===== src/rtl/nic_core_pkg.sv =====
// nic_core_pkg: opcodes, register codes and FSM states shared by
// the nic_core accumulator CPU and its ALU.
package nic_core_pkg;

   localparam logic [3:0] OP_NOP = 4'h0;
   localparam logic [3:0] OP_LDI = 4'h1;
   localparam logic [3:0] OP_LD  = 4'h2;
   localparam logic [3:0] OP_ST  = 4'h3;
   localparam logic [3:0] OP_ADD = 4'h4;
   localparam logic [3:0] OP_SUB = 4'h5;
   localparam logic [3:0] OP_MOV = 4'h6;
   localparam logic [3:0] OP_JMP = 4'h7;
   localparam logic [3:0] OP_JZ  = 4'h8;
   localparam logic [3:0] OP_JC  = 4'h9;
   localparam logic [3:0] OP_OUT = 4'hA;
   localparam logic [3:0] OP_HLT = 4'hF;

   localparam logic [1:0] REG_A = 2'd0;
   localparam logic [1:0] REG_B = 2'd1;
   localparam logic [1:0] REG_X = 2'd2;
   localparam logic [1:0] REG_Q = 2'd3;

   typedef enum logic [2:0] {
      FETCH,
      EXEC,
      IMM,
      MEM,
      HALT
   } state_t;

endpackage


===== src/rtl/nic_alu.sv =====
// nic_alu: WIDTH-bit add/subtract for the accumulator.
// Ports: a, b operands; sub selects a-b; result, carry, aIsZero.
module nic_alu #(
   parameter int WIDTH = 8
) (
   input  logic [WIDTH-1:0] a,
   input  logic [WIDTH-1:0] b,
   input  logic             sub,
   output logic [WIDTH-1:0] result,
   output logic             carry,
   output logic             aIsZero
);

   logic [WIDTH:0] sum;

   always_comb begin
      if (sub) sum = {1'b0, a} - {1'b0, b};
      else     sum = {1'b0, a} + {1'b0, b};
   end

   assign result  = sum[WIDTH-1:0];
   // a borrow sets the top bit, so "no borrow" means a >= b
   assign carry   = sub ? ~sum[WIDTH] : sum[WIDTH];
   assign aIsZero = (a == '0);

endmodule


===== src/rtl/nic_core.sv =====
// nic_core: multicycle accumulator CPU on one ready-handshake port.
// Ports: clk, reset (async, low); mem_* bus; pc/ir/regs debug; halted.
module nic_core
   import nic_core_pkg::*;
#(
   parameter int WIDTH = 8,
   parameter int ADDR  = 8
) (
   input  logic             clk,
   input  logic             reset,
   output logic [ADDR-1:0]  mem_addr,
   output logic             mem_req,
   output logic             mem_we,
   output logic [WIDTH-1:0] mem_wdata,
   input  logic [WIDTH-1:0] mem_rdata,
   input  logic             mem_ready,
   output logic [ADDR-1:0]  pc,
   output logic [WIDTH-1:0] ir,
   output logic [WIDTH-1:0] areg,
   output logic [WIDTH-1:0] breg,
   output logic [WIDTH-1:0] xreg,
   output logic [WIDTH-1:0] qreg,
   output logic             halted
);

   state_t           state;
   logic [WIDTH-1:0] regs [4];
   logic             carry;
   logic [3:0]       op;
   logic [1:0]       rSel;
   logic [1:0]       dSel;
   logic [WIDTH-1:0] aluRes;
   logic             aluCarry;
   logic             aIsZero;
   logic             isImmOp;
   logic             isMemOp;
   logic             taken;
   logic [ADDR-1:0]  pcInc;
   logic [ADDR-1:0]  immPc;
   logic [ADDR-1:0]  dataAddr;

   assign op       = ir[7:4];
   assign rSel     = ir[1:0];
   assign dSel     = ir[3:2];
   assign pcInc    = pc + ADDR'(1);
   assign dataAddr = regs[REG_X][ADDR-1:0];
   assign isImmOp  = op inside {OP_LDI, OP_JMP, OP_JZ, OP_JC};
   assign isMemOp  = op inside {OP_LD, OP_ST};

   assign taken = (op == OP_JMP)
                | ((op == OP_JZ) & aIsZero)
                | ((op == OP_JC) & carry);

   // LDI is never "taken", so it simply steps past its immediate
   assign immPc = taken ? mem_rdata[ADDR-1:0] : pcInc;

   assign areg = regs[REG_A];
   assign breg = regs[REG_B];
   assign xreg = regs[REG_X];
   assign qreg = regs[REG_Q];

   nic_alu #(.WIDTH(WIDTH)) alu (
      .a       (regs[REG_A]),
      .b       (regs[REG_B]),
      .sub     (op == OP_SUB),
      .result  (aluRes),
      .carry   (aluCarry),
      .aIsZero (aIsZero)
   );

   always_ff @(posedge clk or negedge reset) begin
      if (!reset) begin
         state     <= FETCH;
         pc        <= '0;
         ir        <= '0;
         carry     <= 1'b0;
         halted    <= 1'b0;
         mem_req   <= 1'b0;
         mem_we    <= 1'b0;
         mem_addr  <= '0;
         mem_wdata <= '0;
         for (int i = 0; i < 4; i++) regs[i] <= '0;
      end else begin
         unique case (state)
            FETCH: begin
               if (!mem_req) begin
                  // first cycle after reset: raise the fetch
                  mem_req  <= 1'b1;
                  mem_addr <= pc;
               end else if (mem_ready) begin
                  ir      <= mem_rdata;
                  pc      <= pcInc;
                  mem_req <= 1'b0;
                  state   <= EXEC;
               end
            end
            EXEC: begin
               unique case (1'b1)
                  isImmOp: begin
                     state    <= IMM;
                     mem_req  <= 1'b1;
                     mem_addr <= pc;
                  end
                  isMemOp: begin
                     state     <= MEM;
                     mem_req   <= 1'b1;
                     mem_we    <= (op == OP_ST);
                     mem_addr  <= dataAddr;
                     mem_wdata <= regs[rSel];
                  end
                  (op == OP_HLT): begin
                     state  <= HALT;
                     halted <= 1'b1;
                  end
                  default: begin
                     state    <= FETCH;
                     mem_req  <= 1'b1;
                     mem_addr <= pc;
                     case (op)
                        OP_ADD, OP_SUB: begin
                           regs[REG_A] <= aluRes;
                           carry       <= aluCarry;
                        end
                        OP_MOV:  regs[dSel]  <= regs[rSel];
                        OP_OUT:  regs[REG_Q] <= regs[REG_A];
                        OP_NOP:  ;
                        default: ;
                     endcase
                  end
               endcase
            end
            IMM: begin
               if (mem_ready) begin
                  if (op == OP_LDI) regs[rSel] <= mem_rdata;
                  pc       <= immPc;
                  mem_addr <= immPc;
                  state    <= FETCH;
               end
            end
            MEM: begin
               if (mem_ready) begin
                  if (!mem_we) regs[rSel] <= mem_rdata;
                  mem_we   <= 1'b0;
                  mem_addr <= pc;
                  state    <= FETCH;
               end
            end
            HALT: ;
            default: state <= FETCH;
         endcase
      end
   end

endmodule


===== config.mk =====
export PLATFORM = ihp-sg13g2
export DESIGN_NAME = nic_core
export DESIGN_NICKNAME = d
export VERILOG_FILES = /design/src/rtl/nic_core_pkg.sv /design/src/rtl/nic_alu.sv /design/src/rtl/nic_core.sv
export SDC_FILE = /design/constraint.sdc
export NUM_CORES = 1
export LEC_CHECK = 0
export CORE_AREA = 20 20 157 133
export CTS_CLUSTER_DIAMETER = 150
export DETAILED_ROUTE_END_ITERATION = 6
export DIE_AREA = 0 0 177 153
export DONT_BUFFER_PORTS = 1
export HOLD_SLACK_MARGIN = 0.12
export PLACE_DENSITY = 0.77
export SYNTH_ARGS = -nofsm -noshare
export SYNTH_HDL_FRONTEND = slang
export SYNTH_SLANG_ARGS = --single-unit

===== constraint.sdc =====
create_clock -name clk -period 4 [get_ports clk]
set_input_delay 0.8 -clock clk [delete_from_list [all_inputs] [get_ports clk]]
set_output_delay 0.8 -clock clk [all_outputs]
set_load 0.005 [all_outputs]

==> Word-level counts from Yosys, hierarchy flattened <==
Index checks and enable logic that the tools add are counted.
{ "op_classes": {"n_addsub": 3, "n_lt_le_gt_ge": 4, "n_eq_ne": 29, "mux": 41, "bitwise": 9, "reduce_logical": 26} }
{ "op_table": {"columns": ["op", "n"], "rows": [
  ["$mux W32", 5],
  ["$pmux W32 S3", 1],
  ["$mux W8", 10],
  ["$bwmux W32", 2],
  ["$pmux W8 S2", 4],
  ["$demux W8 S2", 2],
  ["$pmux W8 S4", 1],
  ["$ne A2 B2 Y1 const B", 11],
  ["$reduce_and A7 Y1", 3],
  ["$bmux W8 S2", 1],
  ["$eq A4 B3 Y1 const B", 4],
  ["$eq A4 B4 Y1 const B", 4],
  ["$mux W16", 1],
  ["$pmux W3 S4", 1],
  ["$add A8 B8 Y9", 1],
  ["$mux W3", 3],
  ["$mux W9", 1],
  ["$pmux W3 S3", 1],
  ["$reduce_and A3 Y1", 3],
  ["$sub A8 B8 Y9", 1],
  ["$add A8 B1 Y8 const B", 1],
  ["$eq A4 B2 Y1 const B", 2],
  ["$logic_not A8 Y1", 1],
  ["$reduce_and A4 Y1", 2],
  ["23 further kinds", 46]
]} }
{ "word_totals": {"register_bits": 71, "in_bits": 11, "elab_cells": 125} }

==> Depth between registers and ports, before layout <==
Gate-level depths: netlist of run 1.
{ "logic_depth": {"ltp_word": 9, "ltp_mapped": 13, "depth_no_buf": 9} }

==> By module <==
From an unflattened synthesis of run 1, not the netlist that was laid out.
{ "hier_totals": {"hier_cells": 555, "area_unflattened_um2": 9065.4} }
{ "modules_own_cells": {"columns": ["module", "n_inst", "cells_each", "area_per_inst_um2", "seq_area_each_um2"], "rows": [
  ["nic_core", 1, 455, 8007.7, 3478.2],
  ["nic_alu", 1, 100, 1057.7, 0.0]
]} }

==> Worst setup path before layout of run 1 <==
Ideal clock, no wire load.
{ "synth_path": {"path_type": "input -> register", "start": "input mem_ready", "end": "register regs (netlist bit areg[6])", "setup_time_ns": 0.121, "t_arrival_ns": 1.847, "required_ns": 3.879, "path_slack_ns": 2.033, "cell_stages": 9, "n_path_buf": 2, "cell_sequence": "buf_1 inv_1 o21ai_1 nand4_1 or3_1 buf_4 or4_1 mux2_1 nand4_1"} }
{ "synth_via": {"elab_chain_cells": 2, "word_cells_on_any_way": 3, "classes_between": "eq/ne: 2; reduce/logical: 1"} }
{ "synth_rtl": {"columns": ["element", "line", "source"], "rows": [
  ["start, declared", "nic_core.sv:16", "input logic mem_ready,"],
  ["$ne A2 B2 Y1 (no source line)", null, null],
  ["$reduce_and A7 Y1 (no source line) (*)", null, null],
  ["end signal, assigned by index", "nic_core.sv:121", "regs[REG_A] <= aluRes;"],
  ["end signal, assigned by index", "nic_core.sv:124", "OP_MOV: regs[dSel] <= regs[rSel];"],
  ["end signal, assigned by index", "nic_core.sv:125", "OP_OUT: regs[REG_Q] <= regs[REG_A];"],
  ["end, declared", "nic_core.sv:27", "logic [WIDTH-1:0] regs [4];"]
]} }
Every way passes the cells marked *; elsewhere a longest branch is shown, timed or not.
A chain may end at the register's enable or synchronous reset.

==> Worst setup path in the final report of run 1 <==
{ "layout_path": {"start": "register ir[6]", "end": "register regs (netlist bit areg[7])"} }
{ "layout_via": {"elab_chain_cells": 5, "word_cells_on_any_way": 22, "classes_between": "eq/ne: 13; mux: 4; reduce/logical: 5"} }
{ "layout_rtl": {"columns": ["element", "line", "source"], "rows": [
  ["start, declared", "nic_core.sv:18", "output logic [WIDTH-1:0] ir,"],
  ["start signal, assigned", "nic_core.sv:91", "ir <= mem_rdata;"],
  ["$eq A4 B1 Y1, or another cell as far along", "nic_core.sv:47, nic_core.sv:134", null],
  ["$reduce_bool A4 Y1, or another cell as far along", "nic_core.sv:47", "assign isImmOp = op inside {OP_LDI, OP_JMP, OP_JZ, OP_JC};"],
  ["$reduce_or A3 Y1 (no source line) / $pmux W8 S2 (equally long branches)", null, null],
  ["$ne A2 B2 Y1 (no source line) / $mux W32 (equally long branches)", null, null],
  ["$reduce_and A7 Y1 (no source line) / $pmux W32 S3 (equally long branches)", null, null]
]} }
Several ways; a longest one is shown, not always the timed one. The select of a mux whose other input is x is not followed.

==> results of run 1 <==
-- power by group --
part | switching [W] | internal, W
Sequential | 0.000309 | 0.00141
Clock | 0.000202 | 0.000308
Combinational | 0.000976 | 0.000730
-- placed cells by master, fill, tap and decap left out --
| cell type | instances |
|---|---|
| buf_1 | 38 |
| or4_1 | 2 |
| o21ai_1 | 64 |
| and4_1 | 1 |
| nand2_2 | 2 |
| nand3_1 | 9 |
| and3_1 | 7 |
| dfrbpq_1 | 71 |
| xnor2_1 | 21 |
| a22oi_1 | 46 |
| nor3_1 | 13 |
| nand2b_2 | 1 |
| xor2_1 | 4 |
| a21o_1 | 7 |
| a221oi_1 | 7 |
| nor2b_2 | 2 |
| buf_4 | 1 |
| nand2_1 | 53 |
| a21oi_1 | 58 |
| mux4_1 | 8 |
| nor3_2 | 1 |
| inv_1 | 26 |
| nor2b_1 | 9 |
| buf_8 | 16 |
| mux2_1 | 25 |
| nand4_1 | 5 |
| or3_1 | 3 |
| nand2b_1 | 13 |
| or2_1 | 7 |
| nor4_2 | 2 |
| nor2_1 | 46 |
| nor4_1 | 4 |
| and2_1 | 10 |
| nor2_2 | 1 |
-- cells by family (layout without fill, tap and decap cells) --
group	Yosys count	after routing	share of synthesized area
buffers and inverters	82	81	0.08554
AO/OA/AOI/OAI	182	182	0.2036
flip-flops	71	71	0.3942
XOR/XNOR	25	25	0.04113
multiplexers	33	33	0.08595
AND/OR/NAND/NOR	191	191	0.1896
-- worst min-delay path by stage --
stage / cells after the start / endpoint / from / slack, ns
after floorplan: 2 / carry / carry / 0.26
after global placement: 2 / carry / carry / 0.28
after detailed placement: 2 / carry / carry / 0.28
after CTS: 2 / carry / carry / 0.29
after global routing: 2 / carry / carry / 0.31
final: 1 / halted / halted / 0.29
-- per-layer routing --
layer | track usage | vias up
Metal4 | 0 | 5
Metal2 | 0.2296 | 2109
Metal5 | 0 | -
Metal3 | 0.1745 | 210
Metal1 | - | 2115
-- sequential cells by signal, summed over array words and instances (netlist names) --
| register | count |
|---|---|
| ir | 8 |
| xreg | 8 |
| pc | 8 |
| qreg | 8 |
| halted | 1 |
| areg | 8 |
| state | 3 |
| mem_req | 1 |
| mem_we | 1 |
| breg | 8 |
| mem_addr | 8 |
| carry | 1 |
| mem_wdata | 8 |
-- worst max-delay path, delay by kind of cell (launching register included) --
family / cells / cell delay [ns]
AOI/OAI and AO/OA: 4 / 0.68
and+or+nand+nor: 4 / 0.58
DFF: 1 / 0.27
buffers and inverters: 1 / 0.16
muxes: 1 / 0.21
-- final cells by class --
class	instances	area [um2]
Fill cell	800	6116
Inverter	17	92.53
Timing Repair Buffer	38	275.8
Multi-Input combinational cell	431	4592
Clock buffer	17	391.9
Clock inverter	9	48.99
Sequential cell	71	3478
-- stage by stage --
step | setup slack, ns | instances
after CTS | 2.009 | 583
after global placement | 2.030 | 557
after floorplan | 2.033 | 584
after global routing | 1.872 | 583
final | 1.987 | 583
after detailed placement | 1.988 | 557
==> impl_metrics.json, run 1 <==
{
  "critPathLaunch": "ir[6]",
  "root_buffer": "buf_4",
  "core_um2": 15000,
  "ctsResizeCount": 0,
  "ys_seq_elements": 71,
  "syn_nets": 595,
  "critical_path.endpoint": "areg[7]",
  "drv_cap": 0,
  "antennaDiodeCount": 0,
  "antenna_left": 0,
  "clock-sinks": 71,
  "track_usage": 0.09966,
  "reg2reg_depth": 10,
  "slew_violations": 0,
  "detailed_place_hpwl_mm": 15.33,
  "finClkSkew_ns": 0.006914,
  "setup_tns_ns": 0,
  "worst-r2r-setup-slack_ns": 1.99,
  "setup_viol": 0,
  "synth-main-ff-cell": "dfrbpq_1",
  "insertion_delay_ns": 0.33,
  "syn_to_final_growth_pct": 0.6167,
  "vias": 4439,
  "rsz0062_at_grt": "no",
  "cts_buffer_depth": 2,
  "initial_utilization": 0.5885,
  "power_w": 0.003932,
  "dr.pass1.iters": 5,
  "p_per_area_nw_per_um2": 442.9,
  "yosysSeqAreaShare": 0.3942,
  "crit_type": "flip-flop to flip-flop",
  "place_congestion": 0.5334,
  "utilization": 0.5921,
  "initialDrtViolationCount": 353,
  "drv_fanout": 1,
  "max_freq_mhz": 496.7,
  "row_count": 29,
  "worstPathArrival_ns": 2.23,
  "worstPathCellList": "nor2b_2 -> buf_1 -> nand2_2 -> o21ai_1 -> a22oi_1 -> o21ai_1 -> a221oi_1 -> nor4_2 -> mux2_1 -> nand2_2",
  "placed_cell_area_um2": 8439,
  "hp-class": "flip-flop to flip-flop",
  "synth_common_cells": "71 x dfrbpq_1, 64 x o21ai_1, 58 x a21oi_1, 53 x nand2_1",
  "holdBufCountCts": 0,
  "p_leak_nw": 428.5,
  "r2r-start": "ir[6]",
  "topRoutingLayerUsed": "Metal5",
  "die_h_um": 153,
  "vias_per_cell": 7.614,
  "grt_pass1_wl_mm": 30.47,
  "syn_avg_cell_area_um2": 15.11,
  "critical_path.slowest_cell": "dfrbpq_1",
  "drive_above_1_share": 0.04460,
  "synthTopCellsByArea": "dfrbpq_1 39%, o21ai_1 6.6%, a21oi_1 6.0%, a22oi_1 5.7%, mux2_1 5.1%",
  "metal3_length_mm": 9.923,
  "nWellTaps": 0,
  "cts_max_level": 4,
  "numCtsBuffers": 17,
  "path_max_fanout": 7,
  "synth.distinct_cells": 35,
  "cts_setup_buffers": 0,
  "crit_path_end_kind": "flip-flop",
  "wirelength_mm": 20.10,
  "cp-start-kind": "flip-flop",
  "die_area_um2": 27080,
  "finalInstanceArea_um2": 8880,
  "pin_count": 78,
  "metal2Wirelength_mm": 9.154,
  "failed_checks": "max-fanout violations",
  "grt.overflow.total": 0,
  "run_status": "finished, violations left",
  "routedWlPerCell_um": 34.48,
  "die_w_um": 177,
  "min_period_ns": 2.013,
  "synthesis.instances": 584,
  "cts_tree": "built",
  "drc": 0,
  "max_stage_delay_ns": 0.27,
  "final_net_count": 587,
  "slew_headroom": 0.7701,
  "grt_antenna_before_repair": 0,
  "wl_metal4_mm": 1.013,
  "grt_max_degree": 72,
  "synth_top_area_frac": 0.3942,
  "grt_pass1_vias": 4159,
  "yosysTopAreaCell": "dfrbpq_1",
  "synth.most_common_cell": "dfrbpq_1",
  "yosysWarnings": 1,
  "peakVddDrop_mv": 4.384,
  "fin_hold_ws_ns": 0.2931,
  "fin_crit_sh": 0.5033,
  "path_clk_slew_ns": 0.03,
  "cp.required_ns": 4.21,
  "io_buffers": 0,
  "rr_endpoint": "areg[7]",
  "synth_area_um2": 8825,
  "worstMarginPinSlew_ns": 0.5765,
  "hold_viol": 0
}
(Power assumes the default switching activity.)
==> inputs of run 2 (changes only) <==
==> constraint.sdc (replaced) <==
create_clock -name clk -period 2 [get_ports clk]
set_input_delay 0.4 -clock clk [delete_from_list [all_inputs] [get_ports clk]]
set_output_delay 0.4 -clock clk [all_outputs]
set_load 0.005 [all_outputs]
==> run 2 against run 1 <==
Effect of this change:
- the flow still finishes with violations (max-fanout violations)
- cell count increased by 2.6%
- via count increased by 1.2%
- utilization increased by 0.77 points
- critical endpoint unchanged
- largest cell class unchanged
- largest power group is now combinational logic
==> impl_metrics.json, run 2 (synthesis gave the netlist of run 1 again) <==
{
  "r2r-start": "ir[7]",
  "root_buffer": "buf_4",
  "pre_cts_ws_ns": 0.1926,
  "slew_headroom": 0.8267,
  "vias_per_cell": 7.512,
  "metal3_length_mm": 10.14,
  "clock-sinks": 71,
  "p_per_area_nw_per_um2": 882.3,
  "cp-start-kind": "flip-flop",
  "io_buffers": 0,
  "mostFrequentLayoutCells": "71 x dfrbpq_1, 64 x o21ai_1, 58 x a21oi_1",
  "fin_crit_sh": 0.9272,
  "setup_tns_ns": 0,
  "setup_viol": 0,
  "run_status": "finished, violations left",
  "rr_endpoint": "areg[7]",
  "path_clk_slew_ns": 0.04,
  "die_area_um2": 27080,
  "hp-class": "input port to flip-flop",
  "initialDrtViolationCount": 348,
  "antenna_left": 0,
  "topRoutingLayerUsed": "Metal5",
  "power_w": 0.007937,
  "worst-r2r-setup-slack_ns": 0.15,
  "dr.pass1.iters": 5,
  "syn_to_final_growth_pct": 1.933,
  "finClkSkew_ns": 0.004177,
  "final_common_cell": "dfrbpq_1",
  "cts_setup_buffers": 0,
  "place_congestion": 0.5349,
  "worstPathCellList": "nor2b_2 -> nand2_2 -> o21ai_1 -> a22oi_1 -> o21ai_1 -> a21oi_1 -> nor4_2 -> mux2_1 -> nand2_2",
  "crit_type": "flip-flop to flip-flop",
  "cts_max_level": 4,
  "insertion_delay_ns": 0.34,
  "critPathLaunch": "ir[7]",
  "path_max_fanout": 8,
  "vias": 4492,
  "critical_path.endpoint": "areg[7]",
  "critical_path.slowest_cell": "o21ai_1",
  "grt_pass1_vias": 4305,
  "hold_viol": 0,
  "core_um2": 15000,
  "max_freq_mhz": 539.3,
  "crit_path_end_kind": "flip-flop",
  "routedWlPerCell_um": 34.73,
  "grt_antenna_before_repair": 0,
  "worstMarginPinSlew_ns": 0.4346,
  "grt_max_degree": 72,
  "detailed_place_hpwl_mm": 15.80,
  "holdBufCountCts": 0,
  "numCtsBuffers": 17,
  "grt_pass1_wl_mm": 31.23,
  "setup_ws_ns": 0.1456,
  "die_h_um": 153,
  "utilization": 0.5999,
  "nWellTaps": 0,
  "worstPathArrival_ns": 2.08,
  "wl_metal4_um": 740,
  "die_w_um": 177,
  "track_usage": 0.1026,
  "row_count": 29,
  "wirelength_mm": 20.77,
  "pin_count": 78,
  "cts_tree": "built",
  "antennaDiodeCount": 0,
  "reg2reg_depth": 9,
  "ctsResizeCount": 0,
  "slew_violations": 0,
  "min_period_ns": 1.854,
  "cp.required_ns": 2.22,
  "failed_checks": "max-fanout violations",
  "rsz0062_at_grt": "no",
  "drv_cap": 0,
  "grt.overflow.total": 0,
  "initial_utilization": 0.5885,
  "metal2Wirelength_mm": 9.855,
  "peakVddDrop_mv": 17.59,
  "drv_fanout": 1,
  "cts_buffer_depth": 2,
  "p_leak_nw": 424.2,
  "max_stage_delay_ns": 0.28,
  "drive_above_1_share": 0.05017,
  "drc": 0,
  "final_net_count": 602
}
run 2: cell count changes in the layout (fill, tap and decap cells not counted):
cell / change
buf_2: +4
buf_1: +11
run 2: area by class of cell:
cell class	instances	area (um2)
multi-input cells	431	4592
clock inverters	9	48.99
repair buffers	53	391.9
inverters	17	92.53
flip-flops and latches	71	3478
clock buffers	17	391.9
fillers	790	6000
run 2: where the power goes:
group          switching, W  internal [W]
Sequential         0.000564       0.00281
Combinational       0.00203       0.00150
Clock              0.000414      0.000617
run 2: worst min path at each step:
stage | startpoint | endpoint | slack (ns) | cells past startpoint
after floorplan | carry | carry | 0.26 | 2
after global placement | carry | carry | 0.27 | 2
after detailed placement | carry | carry | 0.29 | 2
after CTS | mem_ready | state[1] | 0.14 | 1
after global routing | reset | pc[1] | 0.14 | 0
final | mem_ready | state[1] | 0.15 | 1
run 2: worst max-delay path: cells and delay by family, from the launching register on:
family,cells,cell delay (ns)
AO/OA/AOI/OAI,4,0.72
multiplexers,1,0.21
flip-flops,1,0.25
AND/OR/NAND/NOR,4,0.56
run 2: metrics by stage:
stage | hold WS, ns | cell area (um2) | instances
finish | 0.1468 | 8996 | 598
global route | 0.1382 | 8996 | 598
CTS | 0.1367 | 8996 | 598
detailed placement | 0.2918 | 8555 | 572
global placement | 0.2744 | 8555 | 572
floorplan | 0.2623 | 8825 | 584
run 2: per-layer routing:
layer   global-route usage  up-vias
Metal1                   -     2147
Metal2              0.2386     2178
Metal3              0.1772      163
Metal4           0.0009992        4
Metal5                   0        -
